$ cat config.mk
export PLATFORM = ihp-sg13g2
export DESIGN_NAME = shift_seq_ctrl
export DESIGN_NICKNAME = d
export VERILOG_FILES = /design/src/rtl/shift_seq_pkg.sv /design/src/rtl/shift_seq_ctrl_rot_core.sv /design/src/rtl/shift_seq_ctrl.sv
export SDC_FILE = /design/constraint.sdc
export NUM_CORES = 1
export LEC_CHECK = 0
export ABC_AREA = 1
export BUFFER_PORTS_ARGS = -buffer_cell sg13g2_buf_2
export CAP_MARGIN = 25
export CORE_MARGIN = 24
export CORE_UTILIZATION = 46
export CTS_CLUSTER_DIAMETER = 80
export CTS_CLUSTER_SIZE = 6
export DETAILED_ROUTE_END_ITERATION = 10
export PLACE_DENSITY = 0.71
export SYNTH_ARGS = -nofsm -noshare
export SYNTH_HDL_FRONTEND = slang
export SYNTH_HIERARCHICAL = 1
export SYNTH_SLANG_ARGS = --single-unit
$ cat constraint.sdc
create_clock -name clk -period 1.05 [get_ports clk]
set_input_delay 0.0525 -clock clk [delete_from_list [all_inputs] [get_ports clk]]
set_output_delay 0.0525 -clock clk [all_outputs]
set_load 0.1 [all_outputs]
$ cat src/rtl/shift_seq_pkg.sv
// Shared constants for the iterative rotate sequencer: state encoding,
// rotate direction codes and default datapath sizes.
package shift_seq_pkg;

  localparam int DEF_WIDTH = 8;
  localparam int DEF_SHW   = 3;
  localparam int DEF_REPW  = 4;

  localparam logic [1:0] ST_IDLE = 2'd0;
  localparam logic [1:0] ST_RUN  = 2'd1;
  localparam logic [1:0] ST_DONE = 2'd2;

  localparam logic DIR_LEFT  = 1'b0;
  localparam logic DIR_RIGHT = 1'b1;

endpackage

$ cat src/rtl/shift_seq_ctrl_rot_core.sv
// Combinational bidirectional barrel rotator, one 2:1 mux stage per bit
// of the shift amount.
module rot_core
  import shift_seq_pkg::*;
#(
  parameter int WIDTH = DEF_WIDTH,
  parameter int SHW   = DEF_SHW
) (
  input  logic [WIDTH-1:0] data,
  input  logic [SHW-1:0]   shamt,
  input  logic             dir,
  output logic [WIDTH-1:0] rot
);

  logic [SHW:0][WIDTH-1:0] stg;

  assign stg[0] = data;

  for (genvar s = 0; s < SHW; s++) begin : g_stage
    localparam int K = 1 << s;
    logic [WIDTH-1:0] rot_l;
    logic [WIDTH-1:0] rot_r;

    assign rot_l = (stg[s] << K) | (stg[s] >> (WIDTH - K));
    assign rot_r = (stg[s] >> K) | (stg[s] << (WIDTH - K));

    always_comb begin
      stg[s+1] = stg[s];
      if (shamt[s]) begin
        if (dir == DIR_RIGHT) stg[s+1] = rot_r;
        else                  stg[s+1] = rot_l;
      end
    end
  end

  assign rot = stg[SHW];

endmodule

$ cat src/rtl/shift_seq_ctrl.sv
// Iterative rotate sequencer: accepts a command, rotates the operand once
// per clock for the requested repeat count, then presents the result.
//
//   state   | meaning
//   --------+------------------------------------------------------------
//   IDLE    | waiting for a command, in_ready high
//   RUN     | one rotate step per cycle, rem counts down to terminal 1
//   DONE    | result held on out_data until consumed; may accept next cmd
module shift_seq_ctrl
  import shift_seq_pkg::*;
#(
  parameter int WIDTH = DEF_WIDTH,
  parameter int SHW   = DEF_SHW,
  parameter int REPW  = DEF_REPW
) (
  input  logic             clk,
  input  logic             rst_n,
  input  logic             in_valid,
  output logic             in_ready,
  input  logic [WIDTH-1:0] in_data,
  input  logic [SHW-1:0]   in_shamt,
  input  logic             in_dir,
  input  logic [REPW-1:0]  in_reps,
  output logic             out_valid,
  input  logic             out_ready,
  output logic [WIDTH-1:0] out_data,
  output logic             busy
);

  logic [1:0]       state_q;
  logic [1:0]       state_d;
  logic [WIDTH-1:0] acc;
  logic [SHW-1:0]   shamt_q;
  logic             dir_q;
  logic [REPW-1:0]  rem;
  logic [WIDTH-1:0] rot_data;
  logic             accept;
  logic             last_step;

  rot_core #(
    .WIDTH (WIDTH),
    .SHW   (SHW)
  ) u_rot_core (
    .data  (acc),
    .shamt (shamt_q),
    .dir   (dir_q),
    .rot   (rot_data)
  );

  assign accept    = in_valid && in_ready;
  assign last_step = (rem == REPW'(1));

  always_ff @(posedge clk or negedge rst_n) begin
    if (!rst_n) state_q <= ST_IDLE;
    else        state_q <= state_d;
  end

  always_comb begin
    state_d = state_q;
    case (state_q)
      ST_IDLE: begin
        if (in_valid) state_d = (in_reps == '0) ? ST_DONE : ST_RUN;
      end
      ST_RUN: begin
        if (last_step) state_d = ST_DONE;
      end
      ST_DONE: begin
        if (out_ready) begin
          if (in_valid) state_d = (in_reps == '0) ? ST_DONE : ST_RUN;
          else          state_d = ST_IDLE;
        end
      end
      default: state_d = ST_IDLE;
    endcase
  end

  always_comb begin
    in_ready  = (state_q == ST_IDLE) || ((state_q == ST_DONE) && out_ready);
    out_valid = (state_q == ST_DONE);
    busy      = (state_q == ST_RUN) || (state_q == ST_DONE);
  end

  // Accept takes priority: in DONE the handshake edge reloads the datapath.
  always_ff @(posedge clk or negedge rst_n) begin
    if (!rst_n) begin
      acc     <= '0;
      shamt_q <= '0;
      dir_q   <= 1'b0;
      rem     <= '0;
    end else if (accept) begin
      acc     <= in_data;
      shamt_q <= in_shamt;
      dir_q   <= in_dir;
      rem     <= in_reps;
    end else if (state_q == ST_RUN) begin
      acc     <= rot_data;
      rem     <= rem - REPW'(1);
    end
  end

  assign out_data = acc;

endmodule
---- Yosys cells after proc, flatten, opt, wreduce, memory -nomap -nowiden ----
Index checks and enable logic that the tools add are counted.
storage, ports and cells
  register bits after elaboration ......... 18
  input bits .............................. 20
  output and inout bits ................... 11
  word-level logic and storage cells ...... 40
cells by class
  $add $sub $neg .......................... 1
  equal/unequal tests ..................... 6
  multiplexer cells ....................... 15
  bitwise operators ....................... 5
  reduce and logical (&&, ||, !) cells .... 8
operator list
  kind                                                  count
  two-way mux 8 bit                                     7
  two-way mux 2 bit                                     5
  two-way mux 4 bit                                     2
  bitwise OR 4 x 8 -> 8 bit                             1
  bitwise OR 6 x 8 -> 8 bit                             1
  bitwise OR 7 x 8 -> 8 bit                             1
  bitwise OR 8 x 1 -> 8 bit                             1
  bitwise OR 8 x 2 -> 8 bit                             1
  case mux 2 bit (3 select lines)                       1
  equality test 4 x 1 -> 1 bit (second input constant)  1
  logical NOT 4 bit                                     1
  != test 2 bit (second input constant)                 2
  subtractor 4 x 1 -> 4 bit (second input constant)     1
  AND reduction 3 bit                                   1
  equality test 2 x 1 -> 1 bit (second input constant)  1
  equality test 2 bit (second input constant)           1
  logical AND 1 bit                                     2
  logical NOT 2 bit                                     1
  logical OR 1 bit                                      2
  != test 2 x 1 -> 1 bit (second input constant)        1
  nonzero test 2 bit                                    1

---- Longest topological paths before layout ----
Gate-level depths: netlist of run 1.
  depth after elaboration ................. 10
  gate-level depth with buffers ........... 11
  depth with buffers taken out ............ 9

---- By module ----
The synthesis of run 1 kept the hierarchy.
modules (own cells, without submodules)
  module          times used  cells each  area each (sq um)  sequential area each (sq um)
  shift_seq_ctrl  1           102         1,663.5            881.8
  rot_core        1           97          979.8              0.0

---- Worst setup path after synthesis of run 1 ----
No wires, ideal clock.
  path type ............................... register to output
  start point ............................. register state_q[1]
  end point ............................... output busy
  arrival ................................. 1.395 ns
  required time ........................... 0.998 ns
  path slack .............................. -0.397 ns
  stages on the path, launching flop included .. 4
  path buffers ............................ 0
  cells stage by stage .................... dfrbpq_1 -> inv_1 -> nor2_1 -> nand2b_1
between the ends
  longest elaborated chain between the ends .. 2
  elaborated cells on any way between the ends .. 3
  classes of those cells .................. eq/ne: 2; reduce/logical: 1
ends and longest elaborated chain
  item                    RTL line              text
  from (decl)             shift_seq_ctrl.sv:30  logic [1:0] state_q;
  from (signal assigned)  shift_seq_ctrl.sv:55  else state_q <= state_d;
  equality test 2 bit     -
  via out_valid           shift_seq_ctrl.sv:24  output logic out_valid,
  logical OR 1 bit        shift_seq_ctrl.sv:80  busy = (state_q == ST_RUN) || (state_q == ST_DONE);
  to (decl)               shift_seq_ctrl.sv:27  output logic busy
The timed path passes the listed nets, and every way through them passes these cells.

---- Final worst setup path of run 1 ----
  start point ............................. register dir_q
  end point ............................... register acc[7] (netlist: out_data[7])
between the ends
  longest elaborated chain between the ends .. 9
  elaborated cells on any way between the ends .. 10
  classes of those cells .................. mux: 7; bitwise: 3
ends and longest elaborated chain
  item                                                                           RTL line                                                      text
  from (decl)                                                                    shift_seq_ctrl.sv:34                                          logic dir_q;
  from (signal assigned)                                                         shift_seq_ctrl.sv:93                                          dir_q <= in_dir;
  two-way mux 8 bit                                                              shift_seq_ctrl_rot_core.sv:30                                 if (dir == DIR_RIGHT) stg[s+1] = rot_r;
  two-way mux 8 bit                                                              shift_seq_ctrl_rot_core.sv:29                                 if (shamt[s]) begin
  bitwise OR 8 x 2 -> 8 bit / bitwise OR 6 x 8 -> 8 bit (equally long branches)  shift_seq_ctrl_rot_core.sv:24, shift_seq_ctrl_rot_core.sv:25
  two-way mux 8 bit                                                              shift_seq_ctrl_rot_core.sv:30
  two-way mux 8 bit (*)                                                          shift_seq_ctrl_rot_core.sv:29
  bitwise OR 4 x 8 -> 8 bit                                                      shift_seq_ctrl_rot_core.sv:24, shift_seq_ctrl_rot_core.sv:25
  two-way mux 8 bit (*)                                                          shift_seq_ctrl_rot_core.sv:29
  via rot_data[7]                                                                shift_seq_ctrl.sv:36                                          logic [WIDTH-1:0] rot_data;
  two-way mux 8 bit (*)                                                          shift_seq_ctrl.sv:95                                          end else if (state_q == ST_RUN) begin
  two-way mux 8 bit (*)                                                          shift_seq_ctrl.sv:90                                          end else if (accept) begin
  to (signal assigned)                                                           shift_seq_ctrl.sv:91                                          acc <= in_data;
  to (signal assigned)                                                           shift_seq_ctrl.sv:96                                          acc <= rot_data;
  to (decl)                                                                      shift_seq_ctrl.sv:32                                          logic [WIDTH-1:0] acc;
Mark *: on every way through the listed nets, which the timed path passes. The rest lies on a longest branch. The select of a mux whose other input is x is not followed.
A chain may end at the register's enable or synchronous reset.

==> flow_summary_export.csv, run 1 <==
group,metric,value,unit
detailed_routing,route.metal4.wl,157,µm
floorplan,start_util,48.84,%
detailed_routing,wl_metal3,2.439,mm
grt,track_usage,5.136,%
power_and_ir_drop,clockPowerShare,6.4,%
clock_network,cts_root_buffer,"buf_4",
critical_path,startpoint,"dir_q",
placed_design,place.gp.congestion,0.4972,
final_layout,area_growth,17.09,%
floorplan,rows,19,
critical_path,worstPathMaxFanout,8,
sta,finalClockSkew,0.003741,ns
floorplan,io_pins,31,
grt,grt_pass1_vias,1457,
detailed_routing,antenna_left,0,
power_and_ir_drop,power_switching,2.540,mW
sta,hold_violations,0,
hold_path,hold_class,"in -> reg",
clock_network,holdBufCountCts,0,
power_and_ir_drop,p_int,2.876,mW
synthesis,ys_ff_latch,18,
power_and_ir_drop,p_sw_share,46.90,%
sta,fin_crit,1.104,ns
sta,worstMarginPinSlew,0.2291,ns
power_and_ir_drop,p_per_area,1750,nW/µm²
sta,setup_viol,6,
critical_path,cp.arrival,1.18,ns
clock_network,clock_sinks,18,
grt,antenna_found_initial,0,
clock_network,htreeDepth,2,
detailed_routing,initialDrtViolationCount,67,
status,failed_checks,"negative setup slack",
hold_path,hold_path_depth,3,
placed_design,pre_cts_ws,-0.08189,ns
synthesis,synth-seq-area-share,33.36,%
synthesis,syn_inst,199,
synthesis,yosysTopAreaCellShare,33.36,%
floorplan,dieWidth,123.8,µm
grt,grt_pass1_wl,8.920,mm
synthesis,synth_most_common_cell,"nand3_1",
synthesis,yosysTopAreaCell,"dfrbpq_1",
critical_path,critPathRequiredTime,1.13,ns
clock_network,clk_path_buf_depth,2,
synthesis,syn_area,2644,µm²
clock_network,clk_pin_slew,0.04,ns
power_and_ir_drop,seq_power_share,33.2,%
placed_design,hpwl,4.447,mm
final_layout,fin_nets,274,
synthesis,synthTopCellsByArea,"dfrbpq_1, nand3_1, nand2_1",
detailed_routing,routed_wl,5.831,mm
clock_network,cts_buffers,5,
grt,grt_overflow,0,
critical_path,rrSetupSlack,-0.05,ns
status,status,"finished, violations left",
power_and_ir_drop,peakVddDrop,21.12,mV
power_and_ir_drop,combPwrFrac,60.4,%
floorplan,core,5412,µm²
critical_path,end_kind,"flip-flop",
detailed_routing,drc,0,
synthesis,avgSynthCellArea,13.28,µm²
placed_design,place.port_buffers,30,
sta,rsz0062_at_grt,"true",
floorplan,dieArea,15330,µm²
sta,fin_ws,-0.05449,ns
detailed_routing,num_vias,1518,
critical_path,start_kind,"flip-flop",
synthesis,ys_warn_count,4,
final_layout,drive_gt1_share,28.35,%
grt,grt_max_degree,9,
synthesis,synth_common_cells,"nand3_1, nand2_1, dfrbpq_1",
sta,drv_fanout,0,
final_layout,insertedDiodeCount,0,
critical_path,reg2reg_depth,9,
critical_path,critPathKind,"reg -> reg",
detailed_routing,viasPerCell,5.976,
sta,slew_headroom,90.86,%
synthesis,synth_flop_cell,"dfrbpq_1",
sta,maxSlewViolCount,0,
critical_path,worstReg2RegStart,"dir_q",
clock_network,cts_tree,"done",
floorplan,die_h,123.8,µm
flow_run,maxCapViolations,0,
synthesis,postSynthNetCount,219,
detailed_routing,routedWlPerCell,22.96,µm
detailed_routing,firstDrtPassIters,4,
floorplan,nWellTaps,0,
final_layout,utilization,57.19,%
sta,fin_crit_sh,105.2,%
hold_path,min_from,"in_data[4]",
synthesis,yosys.cell_types.count,21,
sta,max_freq,905.4,MHz
power_and_ir_drop,leakagePower,159.7,nW
detailed_routing,route.layer.metal2.wl,3.234,mm
clock_network,insertion_delay,0.19,ns
[state kept, by name, summed over array words and instances, names as in the netlist]
register	cells
shamt_q	3
dir_q	1
rem	4
out_data	8
state_q	2
[critical path, cell delays in order, from the launching register on]
cell and delay, ns:
dfrbpq_2 0.23, buf_8 0.10, nand2_2 0.03, nand3_1 0.13, nand3_1 0.08, nand3_1 0.11
nand3_1 0.06, nand2_1 0.07, a22oi_1 0.11, nand2_1 0.07
[timing repair]
action	4_1_cts	5_1_grt
setup buffers	4	4
resized for setup	5	4
pin swaps	8	20
cloned	0	0
setup endpoints to repair	9	8
[per-layer routing]
layer / global-route usage [%] / up-vias / share of wire (%)
Metal2: 12.81 / 675 / 55
Metal1: - / 801 / -
Metal5: 0 / - / 0
Metal4: 0 / 0 / 2.7
Metal3: 8.257 / 42 / 42
[power by group through the flow]
stage / combinational [mW] / sequential [mW] / clock [mW]
6_report: 3.27 / 1.80 / 0.349
3_5_place_dp: 3.10 / 1.79 / 0
4_1_cts: 3.16 / 1.79 / 0.357
3_3_place_gp: 3.09 / 1.79 / 0
5_1_grt: 3.57 / 1.84 / 0.387
2_1_floorplan: 2.16 / 2.18 / 0
[placed cells by master (no fill, tap or decap), drive strengths merged]
cell type and instances:
a22oi 9, nand2 56, nand2b 10, o21ai 2
xnor2 1, nand4 1, buf 61, dfrbpq 18
a21o 8, mux2 4, inv 14, nand3 56
a21oi 3, nor2 11
[layout make-up]
class,count,area (µm²)
clock inverters,2,10.89
repair buffers,56,537.1
multi-input cells,161,1477
flip-flops and latches,18,899.9
inverters,12,97.98
clock buffers,5,72.58
fillers,327,2317
[logic make-up (layout without fill, tap and decap cells)]
group,Yosys count,after routing,share of synthesized area (%)
mux,4,4,3.020
flops,18,18,33.36
simple gates,134,134,42.42
xor+xnor,1,1,0.5491
compound gates,22,22,9.254
buf+inv,20,75,11.39
[through the flow]
stage	power (mW)	setup TNS, ns	std cells	cell area, µm²	hold slack (ns)
global placement	4.882	-0.3940	239	2923	0.2505
detailed placement	4.888	-0.5100	239	2923	0.2506
global route	5.803	-0.9611	254	3095	0.04266
CTS	5.310	-0.008574	250	3048	0.04832
finish	5.417	-0.2414	254	3095	0.05327
floorplan	4.342	-0.06810	199	2667	0.1495
[worst paths after layout]
path,endpoint
hold / removal,out_data[4]
max in group asynchronous,shamt_q[0]
min in group asynchronous,rem[3]
setup reg to reg,out_data[7]
setup / recovery,out_data[7]
hold reg to reg,out_data[7]
(Power assumes the default switching activity.)
==> inputs of run 2 (changes only) <==
--- a/config.mk
+++ b/config.mk
@@ -5,7 +5,6 @@
 export SDC_FILE = /design/constraint.sdc
 export NUM_CORES = 1
 export LEC_CHECK = 0
-export ABC_AREA = 1
 export BUFFER_PORTS_ARGS = -buffer_cell sg13g2_buf_2
 export CAP_MARGIN = 25
 export CORE_MARGIN = 24
@@ -13,7 +12,7 @@
 export CTS_CLUSTER_DIAMETER = 80
 export CTS_CLUSTER_SIZE = 6
 export DETAILED_ROUTE_END_ITERATION = 10
-export PLACE_DENSITY = 0.71
+export PLACE_DENSITY = 0.7
 export SYNTH_ARGS = -nofsm -noshare
 export SYNTH_HDL_FRONTEND = slang
 export SYNTH_HIERARCHICAL = 1
==> run 2 against run 1 <==
Effect of this change:
- the run still ends with negative setup slack unresolved
- clock power increased by 3%
- wire length shrank 6.0%
- sequential share of layout area decreased by 0.80 points
- critical endpoint is now out_data[0]
- register-to-register slack hardly changed
- critical path depth decreased by 3
- clock-buffer cell count increased by 1
- non-clock buffer count fell by 3
- design area grew 2.8%
- synthesized area is 6.0% higher
- clock skew grew 0.00052 ns
- final cell count is 28% lower
==> flow_summary_export.csv, run 2 <==
group,metric,value,unit
critical_path,critical_path.slowest_cell,"mux4_1",
placed_design,place.gp.congestion,0.5181,
final_layout,drive_gt1_share,40.11,%
critical_path,crit_top_cell,"mux2_1",
synthesis,synth_xor_area_share,0.5179,%
synthesis,synth_comb_area_leader,"multiplexers",
sta,slew_headroom,90.33,%
clock_network,holdBufCountCts,0,
grt,track_usage,4.808,%
status,failed_checks,"negative setup slack",
sta,rsz0062_at_grt,"true",
critical_path,start_kind,"flip-flop",
final_layout,fillCellCount,331,
power_and_ir_drop,leakagePower,188.9,nW
grt,grt_pass1_wl,8.690,mm
detailed_routing,wl_metal3,2.439,mm
synthesis,ys_ff_latch,18,
final_layout,insertedDiodeCount,0,
detailed_routing,num_vias,1187,
floorplan,nWellTaps,0,
placed_design,place.port_buffers,30,
clock_network,cts_tree,"done",
synthesis,postSynthNetCount,151,
final_layout,seqCellArea,899.9,µm²
placed_design,hpwl,4.378,mm
synthesis,synth_flop_cell,"dfrbpq_1",
critical_path,path_cells,"buf_8, mux2_1, mux4_1, mux2_1, a22oi_1, o21ai_1",
synthesis,yosys.area_share.simple,6.862,%
synthesis,yosysTopAreaCellShare,31.46,%
floorplan,die_h,126.1,µm
sta,fin_crit,1.094,ns
sta,max_freq,914.4,MHz
final_layout,multiInputGateArea,1620,µm²
flow_run,maxCapViolations,0,
critical_path,cp_top_family,"multiplexers",
floorplan,start_util,47.69,%
clock_network,htreeDepth,2,
grt,antenna_found_initial,0,
critical_path,critPathRequiredTime,1.12,ns
detailed_routing,route.layer.metal2.wl,2.995,mm
synthesis,synth_most_common_cell,"dfrbpq_1",
clock_network,cts_buffers,5,
detailed_routing,routed_wl,5.482,mm
synthesis,syn_area,2803,µm²
detailed_routing,routedWlPerCell,30.12,µm
synthesis,syn_inst,131,
detailed_routing,firstDrtPassIters,4,
hold_path,hold_class,"in -> reg",
sta,fin_crit_sh,104.2,%
detailed_routing,initialDrtViolationCount,63,
sta,drv_fanout,0,
detailed_routing,route.metal4.wl,48,µm
detailed_routing,drc,0,
power_and_ir_drop,peakVddDrop,7.955,mV
synthesis,yosys.cell_types.count,28,
sta,finalClockSkew,0.004258,ns
synthesis,synth-seq-area-share,31.46,%
critical_path,end_kind,"flip-flop",
sta,fin_ws,-0.04358,ns
final_layout,fin_nets,201,
critical_path,critPathKind,"reg -> reg",
synthesis,synth-compound-area-share,9.634,%
status,status,"finished, violations left",
sta,timing.hold.ws,0.04026,ns
clock_network,cts_root_buffer,"buf_4",
floorplan,io_pins,31,
grt,grt_overflow,0,
floorplan,core,5879,µm²
floorplan,rows,20,
final_layout,area_growth,13.53,%
detailed_routing,antenna_left,0,
clock_network,clk_pin_slew,0.04,ns
grt,grt_pass1_vias,1295,
synthesis,synthTopCellsByArea,"dfrbpq_1, mux4_1, mux2_1",
floorplan,dieArea,15890,µm²
critical_path,cp_num_buf_inv,1,
clock_network,insertion_delay,0.19,ns
synthesis,ys_warn_count,4,
final_layout,largest_reg_flops,8,
synthesis,muxShareOfSynthArea,40.65,%
critical_path,cp.arrival,1.16,ns
power_and_ir_drop,power.total,6.009,mW
critical_path,worstPathMaxFanout,8,
synthesis,synth_common_cells,"dfrbpq_1, mux2_1, mux4_1",
synthesis,avgSynthCellArea,21.40,µm²
sta,maxSlewViolCount,0,
final_layout,layout_common_cells,"buf_2, mux2_1, mux4_1",
detailed_routing,route.top_layer_used,"Metal4",
detailed_routing,viasPerCell,6.522,
sta,hold_violations,0,
power_and_ir_drop,p_per_area,1888,nW/µm²
clock_network,clock_sinks,18,
floorplan,dieWidth,126.1,µm
final_layout,layout_commonest_cell,"buf_2",
clock_network,clk_path_buf_depth,2,
grt,grt_max_degree,9,
placed_design,pre_cts_ws,-0.08929,ns
sta,setup_viol,7,
synthesis,yosysTopAreaCell,"dfrbpq_1",
critical_path,cp_slowest_stage_delay,0.22,ns
sta,worstMarginPinSlew,0.2424,ns
## run 2: cells by family (layout without fill, tap and decap cells)
family / Yosys count / after routing
buf+inv: 21 / 72
compound gates: 27 / 27
xor+xnor: 1 / 1
simple gates: 20 / 20
mux: 44 / 44
flops: 18 / 18
## run 2: cell type report
cell class | instances | share of cell area [%]
multi-input cells | 92 | 50.91
flip-flops and latches | 18 | 28.28
repair buffers | 53 | 15.91
clock buffers | 6 | 2.509
inverters | 11 | 2.052
clock inverters | 2 | 0.3421
## run 2: what timing repair did
action / CTS / global route
pin swaps: 0 / 1
gates cloned: 0 / 0
resized for setup: 4 / 0
setup buffers: 1 / 1
endpoints found under the setup margin: 8 / 9
## run 2: per-layer routing
metal | track usage, % | vias up
Metal1 | - | 629
Metal2 | 11.63 | 550
Metal3 | 8.008 | 8
Metal4 | 0 | 0
Metal5 | 0 | -
## run 2: final timing paths
path	depth (start not counted)	from	endpoint	slack, ns
min in group asynchronous	1	rst_n	rem[3]	0.06
max in group asynchronous	2	rst_n	out_data[1]	0.68
setup reg to reg	6	dir_q	out_data[0]	-0.04
hold / removal	3	in_reps[3]	rem[3]	0.04
setup / recovery	6	dir_q	out_data[0]	-0.04
hold reg to reg	2	rem[2]	rem[2]	0.34
## run 2: through the flow
| stage | instance area [µm²] | std cells | setup TNS (ns) | util (%) |
|---|---|---|---|---|
| global route | 3182 | 182 | -0.5542 | 54.14 |
| global placement | 3065 | 172 | -0.1376 | 52.13 |
| floorplan | 2823 | 131 | -0.1117 | - |
| detailed placement | 3065 | 172 | -0.3817 | 52.13 |
| finish | 3182 | 182 | -0.1964 | 54.14 |
| CTS | 3173 | 181 | -0.1679 | 53.98 |
## run 2: power breakdown
| part | switching, mW | internal (mW) |
|---|---|---|
| Sequential | 0.325 | 1.45 |
| Combinational | 1.91 | 1.96 |
| Clock | 0.166 | 0.191 |
| Total | 2.40 | 3.61 |
## run 2: tightest hold or removal path: cells and delay by family
family	cells	cell delay (ns)
buf+inv	1	0.06
simple gates	1	0.03
compound gates	1	0.04
==> inputs of run 3 (changes only) <==
--- a/config.mk
+++ b/config.mk
@@ -8,11 +8,11 @@
 export BUFFER_PORTS_ARGS = -buffer_cell sg13g2_buf_2
 export CAP_MARGIN = 25
 export CORE_MARGIN = 24
-export CORE_UTILIZATION = 46
+export CORE_UTILIZATION = 30
 export CTS_CLUSTER_DIAMETER = 80
 export CTS_CLUSTER_SIZE = 6
 export DETAILED_ROUTE_END_ITERATION = 10
-export PLACE_DENSITY = 0.7
+export SETUP_SLACK_MARGIN = 0.15
 export SYNTH_ARGS = -nofsm -noshare
 export SYNTH_HDL_FRONTEND = slang
 export SYNTH_HIERARCHICAL = 1
==> run 3 against run 2 <==
Effect of this change:
- the run still ends with negative setup slack unresolved
- sequential power about the same
- register-to-register slack hardly changed
- first-iteration DRC count up 54%
- sequential share of layout area down 0.53 points
- flip-flop and latch count stayed put
- utilization is 17 points lower
- highest routed layer unchanged
==> flow_summary_export.csv, run 3 (synthesis gave the netlist of run 2 again) <==
group,metric,value,unit
critical_path,rrSetupSlack,-0.03,ns
critical_path,critPathKind,"reg -> reg",
detailed_routing,initialDrtViolationCount,97,
floorplan,core,8753,µm²
detailed_routing,routed_wl,5.518,mm
sta,finalClockSkew,0.005369,ns
sta,rsz0062_at_grt,"true",
floorplan,nWellTaps,0,
critical_path,end_kind,"flip-flop",
status,failed_checks,"negative setup slack",
floorplan,dieArea,20930,µm²
clock_network,htreeDepth,2,
power_and_ir_drop,p_per_area,1873,nW/µm²
detailed_routing,drc,0,
detailed_routing,num_vias,1156,
hold_path,hold_class,"in -> reg",
placed_design,place.gp.congestion,0.4775,
final_layout,fin_nets,202,
clock_network,clk_pin_slew,0.04,ns
clock_network,cts_root_buffer,"buf_4",
sta,worstMarginPinSlew,0.2338,ns
detailed_routing,antenna_left,0,
floorplan,dieWidth,144.7,µm
power_and_ir_drop,peakVddDrop,10.42,mV
critical_path,cp.arrival,1.15,ns
final_layout,layout_commonest_cell,"buf_2",
grt,track_usage,3.655,%
sta,fin_crit,1.081,ns
critical_path,path_cells,"buf_8, mux2_2, mux4_1, mux2_1, a22oi_1, o21ai_1",
final_layout,largest_reg_flops,8,
detailed_routing,viasPerCell,6.317,
sta,drv_fanout,0,
sta,fin_crit_sh,102.9,%
clock_network,clock_sinks,18,
clock_network,insertion_delay,0.19,ns
final_layout,seqCellArea,903.6,µm²
critical_path,critPathRequiredTime,1.11,ns
critical_path,critical_path.slowest_cell,"dfrbpq_2",
flow_run,maxCapViolations,0,
floorplan,rows,24,
sta,maxSlewViolCount,0,
final_layout,layout_common_cells,"buf_2, mux2_1, mux4_1",
critical_path,cp_slowest_stage_delay,0.20,ns
final_layout,multiInputGateArea,1631,µm²
grt,grt_overflow,0,
sta,fin_setup_tns,-0.1008,ns
floorplan,start_util,32.03,%
sta,setup_viol,7,
floorplan,die_h,144.7,µm
final_layout,utilization,37.21,%
sta,hold_violations,0,
clock_network,clk_path_buf_depth,2,
clock_network,cts_tree,"done",
final_layout,area_growth,16.18,%
detailed_routing,firstDrtPassIters,4,
placed_design,hpwl,4.356,mm
power_and_ir_drop,leakagePower,362.9,nW
sta,fin_ws,-0.03059,ns
clock_network,cts_buffers,5,
grt,antenna_found_initial,0,
placed_design,place.port_buffers,30,
final_layout,drive_gt1_share,43.17,%
floorplan,io_pins,31,
final_layout,fillCellCount,566,
grt,grt_max_degree,9,
grt,grt_pass1_wl,8.676,mm
grt,grt_pass1_vias,1224,
critical_path,worstPathMaxFanout,8,
sta,slew_headroom,90.68,%
sta,max_freq,925.4,MHz
final_layout,insertedDiodeCount,0,
detailed_routing,routedWlPerCell,30.15,µm
critical_path,cp_num_buf_inv,1,
status,status,"finished, violations left",
critical_path,start_kind,"flip-flop",
critical_path,cp_top_family,"multiplexers",
run 3: changes by cell type in the layout (fill, tap and decap cells not counted), sizes merged:
cell / before / now
buf: 59 / 60
run 3: path summary, 6_finish.rpt:
| kind | startpoint | endpoint | cells past startpoint |
|---|---|---|---|
| hold reg to reg | state_q[0] | state_q[1] | 1 |
| min in group asynchronous | rst_n | state_q[1] | 1 |
| hold / removal | in_reps[3] | rem[3] | 3 |
| setup / recovery | shamt_q[2] | out_data[6] | 6 |
| setup reg to reg | shamt_q[2] | out_data[6] | 6 |
| max in group asynchronous | rst_n | state_q[0] | 2 |
run 3: repair_timing:
| item | 4_1_cts | 5_1_grt |
|---|---|---|
| setup buffers | 2 | 4 |
| resized for setup | 5 | 5 |
| endpoints found under the setup margin | 13 | 18 |
| cloned | 0 | 0 |
| pin swaps | 1 | 0 |
| hold buffers | 0 | 0 |
run 3: metal layers:
metal   GRT usage (%)  part of all wire [%]  wire, µm  up-vias
Metal2          10.21                    63      3449      518
Metal4              0                  0.60        33        0
Metal5              0                     0         0        -
Metal3          5.026                    37      2035        6
Metal1              -                     -         -      632
run 3: area by class of cell:
type | count | area share [%]
clock buffers | 6 | 2.451
inverters | 11 | 2.006
repair buffers | 54 | 17.38
multi-input cells | 92 | 50.08
flip-flops and latches | 18 | 27.74
clock inverters | 2 | 0.3343
run 3: per-stage QoR:
stage | power, mW | area (µm²) | hold slack (ns) | std cells | setup WS, ns
3_3_place_gp | 5.576 | 3075 | 0.2389 | 169 | -0.008405
6_report | 6.100 | 3257 | 0.03814 | 183 | -0.03059
2_1_floorplan | 5.074 | 2823 | 0.1481 | 131 | -0.02420
5_1_grt | 6.425 | 3257 | 0.04011 | 183 | -0.08256
3_5_place_dp | 5.612 | 3075 | 0.2275 | 169 | -0.03604
4_1_cts | 6.050 | 3208 | 0.03521 | 179 | -0.02732
run 3: report_power, final:
group          internal (mW)  switching (mW)
sequential              1.46           0.334
clock                  0.191           0.165
combinational           2.07            1.88
run 3: worst register-to-register path, delay by kind of cell (launching register included):
kind                   cells  stage delay (ns)
flip-flops                 1             0.20
buffers and inverters      1             0.09
AO/OA/AOI/OAI              2             0.14
multiplexers               3             0.53
